[src/rtl/pwm_pkg.sv]
// Shared types and constants for the PWM duty-ramp slice: ramp FSM states,
// the PWM period and the default widths.
package pwm_pkg;

   typedef enum logic {
      IDLE = 1'b0,
      RAMP = 1'b1
   } ramp_state_e;

   localparam int PWM_PERIOD     = 256;
   localparam int DUTY_W_DEFAULT = 8;
   localparam int HOLD_W_DEFAULT = 8;

endpackage

[src/rtl/pwm_frame_timer.sv]
// Free-running PWM period counter; frame_start marks the last cycle of each
// period so that the following edge is the period boundary.
module pwm_frame_timer #(
   parameter int W = 8
) (
   input  logic clk,
   input  logic rst,
   output logic frame_start
);

   logic [W-1:0] cnt_q;
   logic [W-1:0] cnt_d;

   always_comb begin
      cnt_d = cnt_q + W'(1);
   end

   always_ff @(posedge clk or posedge rst) begin
      if (rst) begin
         cnt_q <= '0;
      end else begin
         cnt_q <= cnt_d;
      end
   end

   assign frame_start = (cnt_q == {W{1'b1}});

endmodule

[src/rtl/pwm_duty_ramp.sv]
// Duty-cycle sequencer stepping duty toward a requested target, one update per
// (hold+1) PWM periods, only on period boundaries. Optional PWM_RAMP_DONE_EN adds ramp_done.
module pwm_duty_ramp
   import pwm_pkg::*;
#(
   parameter int DUTY_W = DUTY_W_DEFAULT,
   parameter int HOLD_W = HOLD_W_DEFAULT
) (
   input  logic              clk,
   input  logic              rst,
   input  logic              tgt_valid,
   output logic              tgt_ready,
   input  logic [DUTY_W-1:0] tgt_duty,
   input  logic [DUTY_W-1:0] tgt_step,
   input  logic [HOLD_W-1:0] tgt_hold,
   output logic [DUTY_W-1:0] duty,
   output logic              frame_start,
`ifdef PWM_RAMP_DONE_EN
   output logic              ramp_done,
`endif
   output logic              busy
);

   ramp_state_e       state_q, state_d;
   logic [DUTY_W-1:0] duty_q, duty_d;
   logic [DUTY_W-1:0] tgt_q, tgt_d;
   logic [DUTY_W-1:0] step_q, step_d;
   logic [HOLD_W-1:0] hold_q, hold_d;
   logic [HOLD_W-1:0] hold_cnt_q, hold_cnt_d;
   logic [DUTY_W:0]   diff;
   logic [DUTY_W:0]   mag;
   logic [DUTY_W-1:0] next_duty;
`ifdef PWM_RAMP_DONE_EN
   logic              done_q, done_d;
`endif

   pwm_frame_timer #(
      .W (DUTY_W)
   ) u_frame_timer (
      .clk         (clk),
      .rst         (rst),
      .frame_start (frame_start)
   );

   // Sign bit of the widened difference tells direction; clamping to the
   // target when the remaining distance fits in one step prevents overshoot.
   always_comb begin
      diff = {1'b0, tgt_q} - {1'b0, duty_q};
      mag  = diff[DUTY_W] ? (~diff + 1'b1) : diff;
      if ((step_q == '0) || (mag <= {1'b0, step_q})) begin
         next_duty = tgt_q;
      end else if (diff[DUTY_W]) begin
         next_duty = duty_q - step_q;
      end else begin
         next_duty = duty_q + step_q;
      end
   end

   always_comb begin
      state_d    = state_q;
      duty_d     = duty_q;
      tgt_d      = tgt_q;
      step_d     = step_q;
      hold_d     = hold_q;
      hold_cnt_d = hold_cnt_q;
      tgt_ready  = 1'b0;
      busy       = 1'b0;
`ifdef PWM_RAMP_DONE_EN
      done_d     = 1'b0;
`endif
      case (state_q)
         IDLE: begin
            tgt_ready = 1'b1;
            if (tgt_valid) begin
               tgt_d      = tgt_duty;
               step_d     = tgt_step;
               hold_d     = tgt_hold;
               hold_cnt_d = '0;
               if (tgt_duty == duty_q) begin
`ifdef PWM_RAMP_DONE_EN
                  done_d = 1'b1;
`endif
               end else begin
                  state_d = RAMP;
               end
            end
         end
         RAMP: begin
            busy = 1'b1;
            // frame_start high means this edge is the 255->0 boundary.
            if (frame_start) begin
               if (hold_cnt_q == hold_q) begin
                  duty_d     = next_duty;
                  hold_cnt_d = '0;
                  if (next_duty == tgt_q) begin
                     state_d = IDLE;
`ifdef PWM_RAMP_DONE_EN
                     done_d  = 1'b1;
`endif
                  end
               end else begin
                  hold_cnt_d = hold_cnt_q + HOLD_W'(1);
               end
            end
         end
         default: begin
            state_d = IDLE;
         end
      endcase
   end

   always_ff @(posedge clk or posedge rst) begin
      if (rst) begin
         state_q    <= IDLE;
         duty_q     <= '0;
         tgt_q      <= '0;
         step_q     <= '0;
         hold_q     <= '0;
         hold_cnt_q <= '0;
      end else begin
         state_q    <= state_d;
         duty_q     <= duty_d;
         tgt_q      <= tgt_d;
         step_q     <= step_d;
         hold_q     <= hold_d;
         hold_cnt_q <= hold_cnt_d;
      end
   end

`ifdef PWM_RAMP_DONE_EN
   always_ff @(posedge clk or posedge rst) begin
      if (rst) begin
         done_q <= 1'b0;
      end else begin
         done_q <= done_d;
      end
   end

   assign ramp_done = done_q;
`endif

   assign duty = duty_q;

endmodule

[config.mk]
export PLATFORM = ihp-sg13g2
export DESIGN_NAME = pwm_duty_ramp
export DESIGN_NICKNAME = d
export VERILOG_FILES = /design/src/rtl/pwm_pkg.sv /design/src/rtl/pwm_frame_timer.sv /design/src/rtl/pwm_duty_ramp.sv
export SDC_FILE = /design/constraint.sdc
export NUM_CORES = 1
export LEC_CHECK = 0
export BUFFER_PORTS_ARGS = -buffer_cell sg13g2_buf_2
export CAP_MARGIN = 20
export CORE_ASPECT_RATIO = 1.5
export CORE_MARGIN = 20
export CORE_UTILIZATION = 66
export CTS_CLUSTER_DIAMETER = 100
export DETAILED_ROUTE_END_ITERATION = 16
export PLACE_DENSITY = 0.89
export SETUP_SLACK_MARGIN = 0.15
export SKIP_CTS_REPAIR_TIMING = 1
export SKIP_LAST_GASP = 1
export SLEW_MARGIN = 5
export SYNTH_ARGS = -nofsm -noshare
export SYNTH_HDL_FRONTEND = slang
export SYNTH_SLANG_ARGS = --single-unit
[constraint.sdc]
create_clock -name clk -period 7.07 [get_ports clk]
set_input_delay 1.7675 -clock clk [delete_from_list [all_inputs] [get_ports clk]]
set_output_delay 1.7675 -clock clk [all_outputs]
set_load 0.1 [all_outputs]
==> results of run 1 <==
==> state kept, by name, indices dropped and copies added, names as in the netlist <==
name,cells
duty,8
hold_cnt_q,8
hold_q,8
step_q,8
tgt_q,8
u_frame_timer.cnt_q,8
state_q,1
==> where the power goes <==
group	switching, mW	total (mW)	internal, mW
Clock	0.0595	0.110	0.0499
Combinational	0.0388	0.0662	0.0273
Sequential	0.00569	0.376	0.371
Total	0.104	0.552	0.448
==> critical path, delay by kind of cell (launching register included) <==
| kind | cells | cell delay [ps] |
|---|---|---|
| AND/OR/NAND/NOR | 4 | 700 |
| buffers and inverters | 1 | 260 |
| flip-flops | 1 | 230 |
==> layout by cell type, fill, tap and decap left out, types with 10 or more instances in the layout <==
cell / n
dfrbpq_1: 49
nand2_1: 44
o21ai_1: 41
buf_2: 37
nor2_1: 34
buf_1: 34
xnor2_1: 32
inv_1: 31
a21oi_1: 26
nand3_1: 25
nand4_1: 22
mux2_1: 18
xor2_1: 15
nor2b_1: 14
nor3_1: 14
and2_1: 14
a21o_1: 12
a221oi_1: 10
==> logic make-up (layout without fill, tap and decap cells) <==
kind of cell | count (synthesis) | count (layout) | synth area share [%]
AO/OA/AOI/OAI | 101 | 101 | 14.5
XOR/XNOR | 47 | 47 | 9.40
buffers and inverters | 64 | 112 | 10.6
flip-flops | 49 | 49 | 33.1
multiplexers | 21 | 21 | 5.32
AND/OR/NAND/NOR | 213 | 213 | 27.1
==> layer usage <==
layer / track usage [%] / up-vias
Metal1: - / 1853
Metal2: 26.7 / 1662
Metal3: 10.9 / 213
Metal4: 0.377 / 0
Metal5: 0 / -
==> area by class of cell <==
| class | count | area share [%] |
|---|---|---|
| Multi-Input combinational cell | 382 | 55.4 |
| Sequential cell | 49 | 32.5 |
| Timing Repair Buffer | 71 | 7.90 |
| Inverter | 25 | 1.87 |
| Clock buffer | 9 | 1.77 |
| Clock inverter | 7 | 0.517 |
==> worst min path at each step <==
stage,startpoint,end
after global placement,u_frame_timer.cnt_q[0],u_frame_timer.cnt_q[0]
final,u_frame_timer.cnt_q[2],u_frame_timer.cnt_q[2]
after CTS,u_frame_timer.cnt_q[6],u_frame_timer.cnt_q[6]
after global routing,u_frame_timer.cnt_q[6],u_frame_timer.cnt_q[6]
after detailed placement,u_frame_timer.cnt_q[6],u_frame_timer.cnt_q[6]
after floorplan,u_frame_timer.cnt_q[0],u_frame_timer.cnt_q[0]
==> flow_summary.yaml, run 1 <==
drt:
  vias: 3728
  ant_nets: 0
  drt-metal2-wl_mm: 7.41
  wl_metal3_mm: 4.91
  drt-total-wl_mm: 13.5
  wl_per_cell_microns: 24.8
  metal4_length_mm: 1.13
  drt_iter0_drc: 273
  via_per_inst: 6.87
  drt_first_pass_iters: 5
  top_layer: "Metal4"
  drc_errors: 0
clocking:
  clk_pin_slew_ps: 50
  cts_tree: "done"
  clock_tree.root_cell: "buf_4"
  cts_max_path_buffers: 2
  htree_levels: 3
  clkLatencyLatePin_ps: 230
  clkSinkCount: 49
  cts_inserted_buffers: 9
grt:
  grt_max_degree: 9
  grt_usage_pct: 8.97
  grt_pass1_wl_mm: 21.7
  antenna_found_initial: 0
  overflow: 0
  grt_pass1_vias: 3461
worst_setup_path:
  reg2reg_from: "duty[1]"
  critPathMaxStageDelay_ps: 260
  worstPathArrival_ps: 1420
  path_max_fanout: 4
  critical_path_class: "reg -> out"
  r2r_slack_ps: 3930
  path_common_cell: "nor2_1"
  worstSetupEndpoint: "frame_start"
  rr_worst_depth: 15
  critPathLaunchType: "flop"
  slowest_stage: "buf_2"
  endpoint_kind: "output port"
  crit_start: "u_frame_timer.cnt_q[0]"
  crit_chain: "nand3_1, nor2_1, nand4_1, nor2_1, buf_2"
  cp.required_ps: 5300
  r2r-end: "duty[1]"
layout:
  synthToLayoutAreaGrowth_pct: 1.60
  drive_gt1_share_pct: 11.2
  diodes: 0
  nNetsFinal: 565
  final_area_sq_um: 7380
  seq_area_sq_um: 2400
  finalNonFillerCells: 543
  final_util_pct: 69.2
  multi_input_area_sq_um: 4090
  fillers: 519
min_path:
  hold_depth: 1
  min_path_type: "reg -> reg"
yosys:
  yosysUniqueCellTypes: 41
  synth_nets: 522
  synth_most_common_cell: "dfrbpq_1"
  yosys.area.top_type: "dfrbpq_1"
  synth_ff_type: "dfrbpq_1"
  synth_area_leaders: "dfrbpq_1, xnor2_1, o21ai_1"
  syn_area_per_cell_sq_um: 14.7
  synth_top_area_share_pct: 33.1
  netlist_area_sq_um: 7260
  synth_seq_cells: 49
  ys_seq_area_share_pct: 33.1
  synth_cells: 495
  synth_common_cells: "dfrbpq_1, nand2_1, o21ai_1"
  yosys_warnings: 1
place:
  dp.cells: 527
  dp_hpwl_mm: 11.0
  place_congestion: 0.524
  place_ws_ps: 4010
  portBuffers: 37
  placed_area_sq_um: 7210
power:
  irDropWorstVdd_uv: 2040
  total_power_mw: 0.552
  p_per_area_nw_per_um2: 74.9
  p_leak_nw: 244
floorplanning:
  dieArea_sq_um: 21200
  dieWidth_microns: 126
  start_util_pct: 68.1
  die_y_microns: 168
  core_sq_um: 10700
  ioPinCount: 38
  tapCellCount: 0
  rows: 33
timing:
  maxSlewHeadroom_pct: 84.7
  whs_ps: 284
  period_needed_ps: 3180
  drv_slew: 0
  hold_viol: 0
  fin_ws_ps: 3890
  rsz0062_at_grt: "no"
  tightestPinTransition_ps: 384
  fmaxAchievable_ghz: 0.314
  setup_viol_count_final: 0
  final.setup_skew_ps: 7.79
  min_period_over_period_pct: 45.0
  drv_fanout: 0
  tns_ps: 0
run:
  drv_cap: 0
outcome:
  status: "finished, final reports clean"
No activity file was read; power rests on OpenSTA's default activity.
==> inputs of run 2 (changes only) <==
- CORE_UTILIZATION: 66 -> 61
- PLACE_DENSITY: 0.89 -> 0.83
- clock period: 7.07 -> 3.15 ns (I/O delays scaled with it)
==> flow_summary.yaml, run 2 (synthesis gave the netlist of run 1 again) <==
grt:
  grt_pass1_vias: 3477
  grt_usage_pct: 8.51
  antenna_found_initial: 0
  grt_max_degree: 9
  overflow: 0
  grt_pass1_wl_mm: 22.2
place:
  place_ws_ps: 448
  portBuffers: 37
  dp_hpwl_mm: 10.9
  place_congestion: 0.504
clocking:
  cts_max_path_buffers: 2
  clk_pin_slew_ps: 50
  clkSinkCount: 49
  cts_tree: "done"
  htree_levels: 3
  cts_inserted_buffers: 9
  clkLatencyLatePin_ps: 230
  clock_tree.root_cell: "buf_4"
layout:
  drive_gt1_share_pct: 11.2
  multi_input_area_sq_um: 4090
  final_util_pct: 64.6
  layout_common_cells: "dfrbpq_1, nand2_1, o21ai_1, buf_2"
  synthToLayoutAreaGrowth_pct: 1.60
  layout_commonest_cell: "dfrbpq_1"
  diodes: 0
  fillers: 611
  nNetsFinal: 565
  seq_area_sq_um: 2400
timing:
  maxSlewHeadroom_pct: 85.4
  fin_ws_ps: 363
  tightestPinTransition_ps: 367
  fmaxAchievable_ghz: 0.359
  hold_viol: 0
  min_period_over_period_pct: 88.5
  drv_slew: 0
  setup_viol_count_final: 0
  final.setup_skew_ps: 5.63
  rsz0062_at_grt: "no"
  period_needed_ps: 2790
  drv_fanout: 0
  whs_ps: 285
  tns_ps: 0
floorplanning:
  start_util_pct: 63.6
  die_y_microns: 174
  rows: 34
  core_sq_um: 11400
  ioPinCount: 38
  dieWidth_microns: 129
  dieArea_sq_um: 22400
  tapCellCount: 0
worst_setup_path:
  cp.depth: 13
  critPathMaxStageDelay_ps: 310
  endpoint_kind: "flop"
  crit_chain: "nor2b_2, a221oi_1, or4_2, a21o_1, or2_2, nand4_1, a221oi_1, nor4_1, nor4_2, a21o_2, buf_1, nand4_1, nand4_1"
  critical_path_class: "reg -> reg"
  cp.required_ps: 3260
  critPathLaunchType: "flop"
  path_common_cell: "nand4_1"
  crit_start: "tgt_q[0]"
  reg2reg_from: "tgt_q[0]"
  path_max_fanout: 8
  path_buf_inv: 1
  slowest_stage: "a221oi_1"
  cp_top_family: "simple AND/OR/NAND/NOR gates"
  worstPathArrival_ps: 2890
  rr_worst_depth: 13
min_path:
  hold_depth: 1
  worstHoldStart: "u_frame_timer.cnt_q[6]"
  min_path_type: "reg -> reg"
drt:
  drt_first_pass_iters: 4
  drt-metal2-wl_mm: 7.55
  metal4_length_microns: 931
  ant_nets: 0
  drt-total-wl_mm: 13.6
  wl_metal3_mm: 5.09
  via_per_inst: 6.82
  wl_per_cell_microns: 25.0
  drt_iter0_drc: 271
  drc_errors: 0
  vias: 3702
power:
  pwr-share-seq_pct: 67.9
  irDropWorstVdd_uv: 3330
  p_comb_share_pct: 11.7
  intPower_mw: 1.00
  p_leak_nw: 286
  sw_frac_of_total_pct: 19.3
  p_per_area_nw_per_um2: 169
  p_clk_share_pct: 20.4
  p_sw_mw: 0.241
outcome:
  status: "finished, final reports clean"
run:
  drv_cap: 0
==> run 2: cell counts in the layout (fill, tap and decap cells not counted) <==
Identical to the previous run, type by type.
==> run 2: layout make-up <==
cell class / instances / area share (%)
Multi-Input combinational cell: 382 / 55.4
Sequential cell: 49 / 32.5
Timing Repair Buffer: 71 / 7.90
Clock inverter: 7 / 0.517
Inverter: 25 / 1.87
Clock buffer: 9 / 1.77
==> run 2: metrics by stage <==
stage | instances | power, mW | instance area, sq um
after floorplan | 495 | 0.976 | 7260
after global placement | 527 | 0.994 | 7210
after detailed placement | 527 | 1.00 | 7210
after CTS | 543 | 1.25 | 7380
after global routing | 543 | 1.29 | 7380
final | 543 | 1.25 | 7380
==> run 2: worst reg2reg max path, delay by kind of cell, from the launching register on <==
| family | cells | stage delay (ps) |
|---|---|---|
| AO/OA/AOI/OAI | 4 | 1010 |
| AND/OR/NAND/NOR | 8 | 1200 |
| buffers and inverters | 1 | 190 |
| flip-flops | 1 | 270 |
==> run 2: power groups by stage <==
stage / clock (mW) / combinational (mW) / sequential, mW
5_1_grt: 0.285 / 0.161 / 0.846
6_report: 0.254 / 0.146 / 0.845
3_3_place_gp: 0 / 0.139 / 0.855
4_1_cts: 0.261 / 0.145 / 0.845
2_1_floorplan: 0 / 0.127 / 0.848
3_5_place_dp: 0 / 0.144 / 0.856
==> run 2: worst paths after layout <==
| path | to | slack, ps |
|---|---|---|
| max | duty[1] | 360 |
| min | u_frame_timer.cnt_q[6] | 280 |
| max reg2reg | duty[1] | 360 |
| min reg2reg | u_frame_timer.cnt_q[6] | 280 |
| max in group asynchronous | hold_cnt_q[3] | 1560 |
| min in group asynchronous | step_q[2] | 830 |
==> run 2: layer usage <==
metal | track usage [%] | share of wire, % | vias up
Metal5 | 0 | 0 | -
Metal1 | - | - | 1851
Metal4 | 0.0603 | 6.9 | 0
Metal3 | 11.0 | 37 | 164
Metal2 | 24.2 | 56 | 1687
==> inputs of run 3 (changes only) <==
- SLEW_MARGIN: 5 -> 10
- clock period: 3.15 -> 2.9 ns (I/O delays scaled with it)
==> flow_summary.yaml, run 3 (synthesis gave the netlist of run 1 again) <==
worst_setup_path:
  critPathMaxStageDelay_ps: 270
  path_common_cell: "a221oi_1"
  path_buf_inv: 1
  reg2reg_from: "duty[1]"
  critPathLaunchType: "flop"
  path_max_fanout: 8
  critical_path_class: "reg -> reg"
  slowest_stage: "a221oi_1"
  endpoint_kind: "flop"
  worstPathArrival_ps: 2730
  cp_top_family: "simple AND/OR/NAND/NOR gates"
  cp.required_ps: 3030
  crit_chain: "nand2b_2, a221oi_1, or4_2, a21o_2, buf_1, a221oi_1, or4_1, and3_1, a221oi_1, a22oi_1, xor2_1, and4_1, or4_1"
  crit_start: "duty[1]"
grt:
  grt_busiest_layer: "Metal2"
  use_metal4_pct: 0.482
  overflow: 0
  grt_max_degree: 9
  antenna_found_initial: 0
  grt_usage_pct: 8.64
  grtUsagemetal3_pct: 10.6
  use_metal2_pct: 24.9
  grt_pass1_wl_mm: 22.2
  grt_pass1_vias: 3420
layout:
  final_util_pct: 65.6
  diodes: 0
  layout_common_cells: "dfrbpq_1, nand2_1, buf_2, o21ai_1, buf_1"
  finalNonFillerCells: 556
  nNetsFinal: 578
  synthToLayoutAreaGrowth_pct: 3.07
  final_area_sq_um: 7480
  fillers: 599
  layout_commonest_cell: "dfrbpq_1"
  drive_gt1_share_pct: 12.2
min_path:
  min_path_type: "reg -> reg"
  worstHoldStart: "u_frame_timer.cnt_q[3]"
place:
  placed_area_sq_um: 7250
  place_ws_ps: 192
  dp.cells: 532
  dp_hpwl_mm: 11.1
  place_congestion: 0.510
  portBuffers: 37
drt:
  drt_first_pass_iters: 5
  via_per_inst: 6.79
  ant_nets: 0
  drt-total-wl_mm: 14.0
  vias: 3776
  drt_iter0_drc: 250
  wl_per_cell_microns: 25.1
  drc_errors: 0
timing:
  tns_ps: 0
  rsz0062_at_grt: "yes"
  min_period_over_period_pct: 89.7
  setup_viol_count_final: 0
  tightestPinTransition_ps: 330
  maxSlewHeadroom_pct: 86.8
  drv_slew: 0
  fmaxAchievable_ghz: 0.385
  whs_ps: 286
  final.setup_skew_ps: 9.81
  drv_fanout: 0
  hold_viol: 0
  period_needed_ps: 2600
  fin_ws_ps: 299
power:
  p_per_area_nw_per_um2: 182
  irDropWorstVdd_uv: 2680
  p_leak_nw: 281
  total_power_mw: 1.36
floorplanning:
  core_sq_um: 11400
  tapCellCount: 0
  rows: 34
  dieWidth_microns: 129
  ioPinCount: 38
  die_y_microns: 174
  dieArea_sq_um: 22400
  start_util_pct: 63.6
outcome:
  status: "finished, final reports clean"
clocking:
  clkSinkCount: 49
  clkLatencyLatePin_ps: 240
  clk_pin_slew_ps: 60
  htree_levels: 3
  cts_tree: "done"
  cts_max_path_buffers: 2
  clock_tree.root_cell: "buf_4"
  cts_inserted_buffers: 9
run:
  drv_cap: 0
[run 3: worst reg2reg max path, stage by stage (launching register included)]
cell	delay (ps)
dfrbpq_1	240
nand2b_2	150
a221oi_1	270
or4_2	200
a21o_2	160
buf_1	150
a221oi_1	140
or4_1	270
and3_1	110
a221oi_1	230
a22oi_1	140
xor2_1	140
and4_1	120
or4_1	190
[run 3: cell type report]
cell class / instances / area [sq um] / area share [%]
Timing Repair Buffer: 84 / 688 / 9.19
Clock buffer: 9 / 131 / 1.75
Inverter: 25 / 138 / 1.84
Multi-Input combinational cell: 382 / 4090 / 54.6
Clock inverter: 7 / 38.1 / 0.509
Sequential cell: 49 / 2400 / 32.1
[run 3: worst paths after layout]
check	slack [ps]	to	cells past startpoint
min in group asynchronous	820	duty[1]	2
max in group asynchronous	1520	duty[5]	5
worst max-delay path	300	duty[6]	13
worst min register to register	290	u_frame_timer.cnt_q[3]	1
worst min-delay path	290	u_frame_timer.cnt_q[3]	1
worst max register to register	300	duty[6]	13
[run 3: power by group]
part	switching [mW]	internal, mW
Sequential	0.0133	0.903
Combinational	0.0963	0.0721
Clock	0.157	0.122
Total	0.267	1.10
[run 3: metal layers]
| layer | routed length (microns) | part of all wire [%] |
|---|---|---|
| Metal2 | 7710 | 55 |
| Metal3 | 4950 | 35 |
| Metal4 | 1330 | 9.5 |
| Metal5 | 0 | 0 |
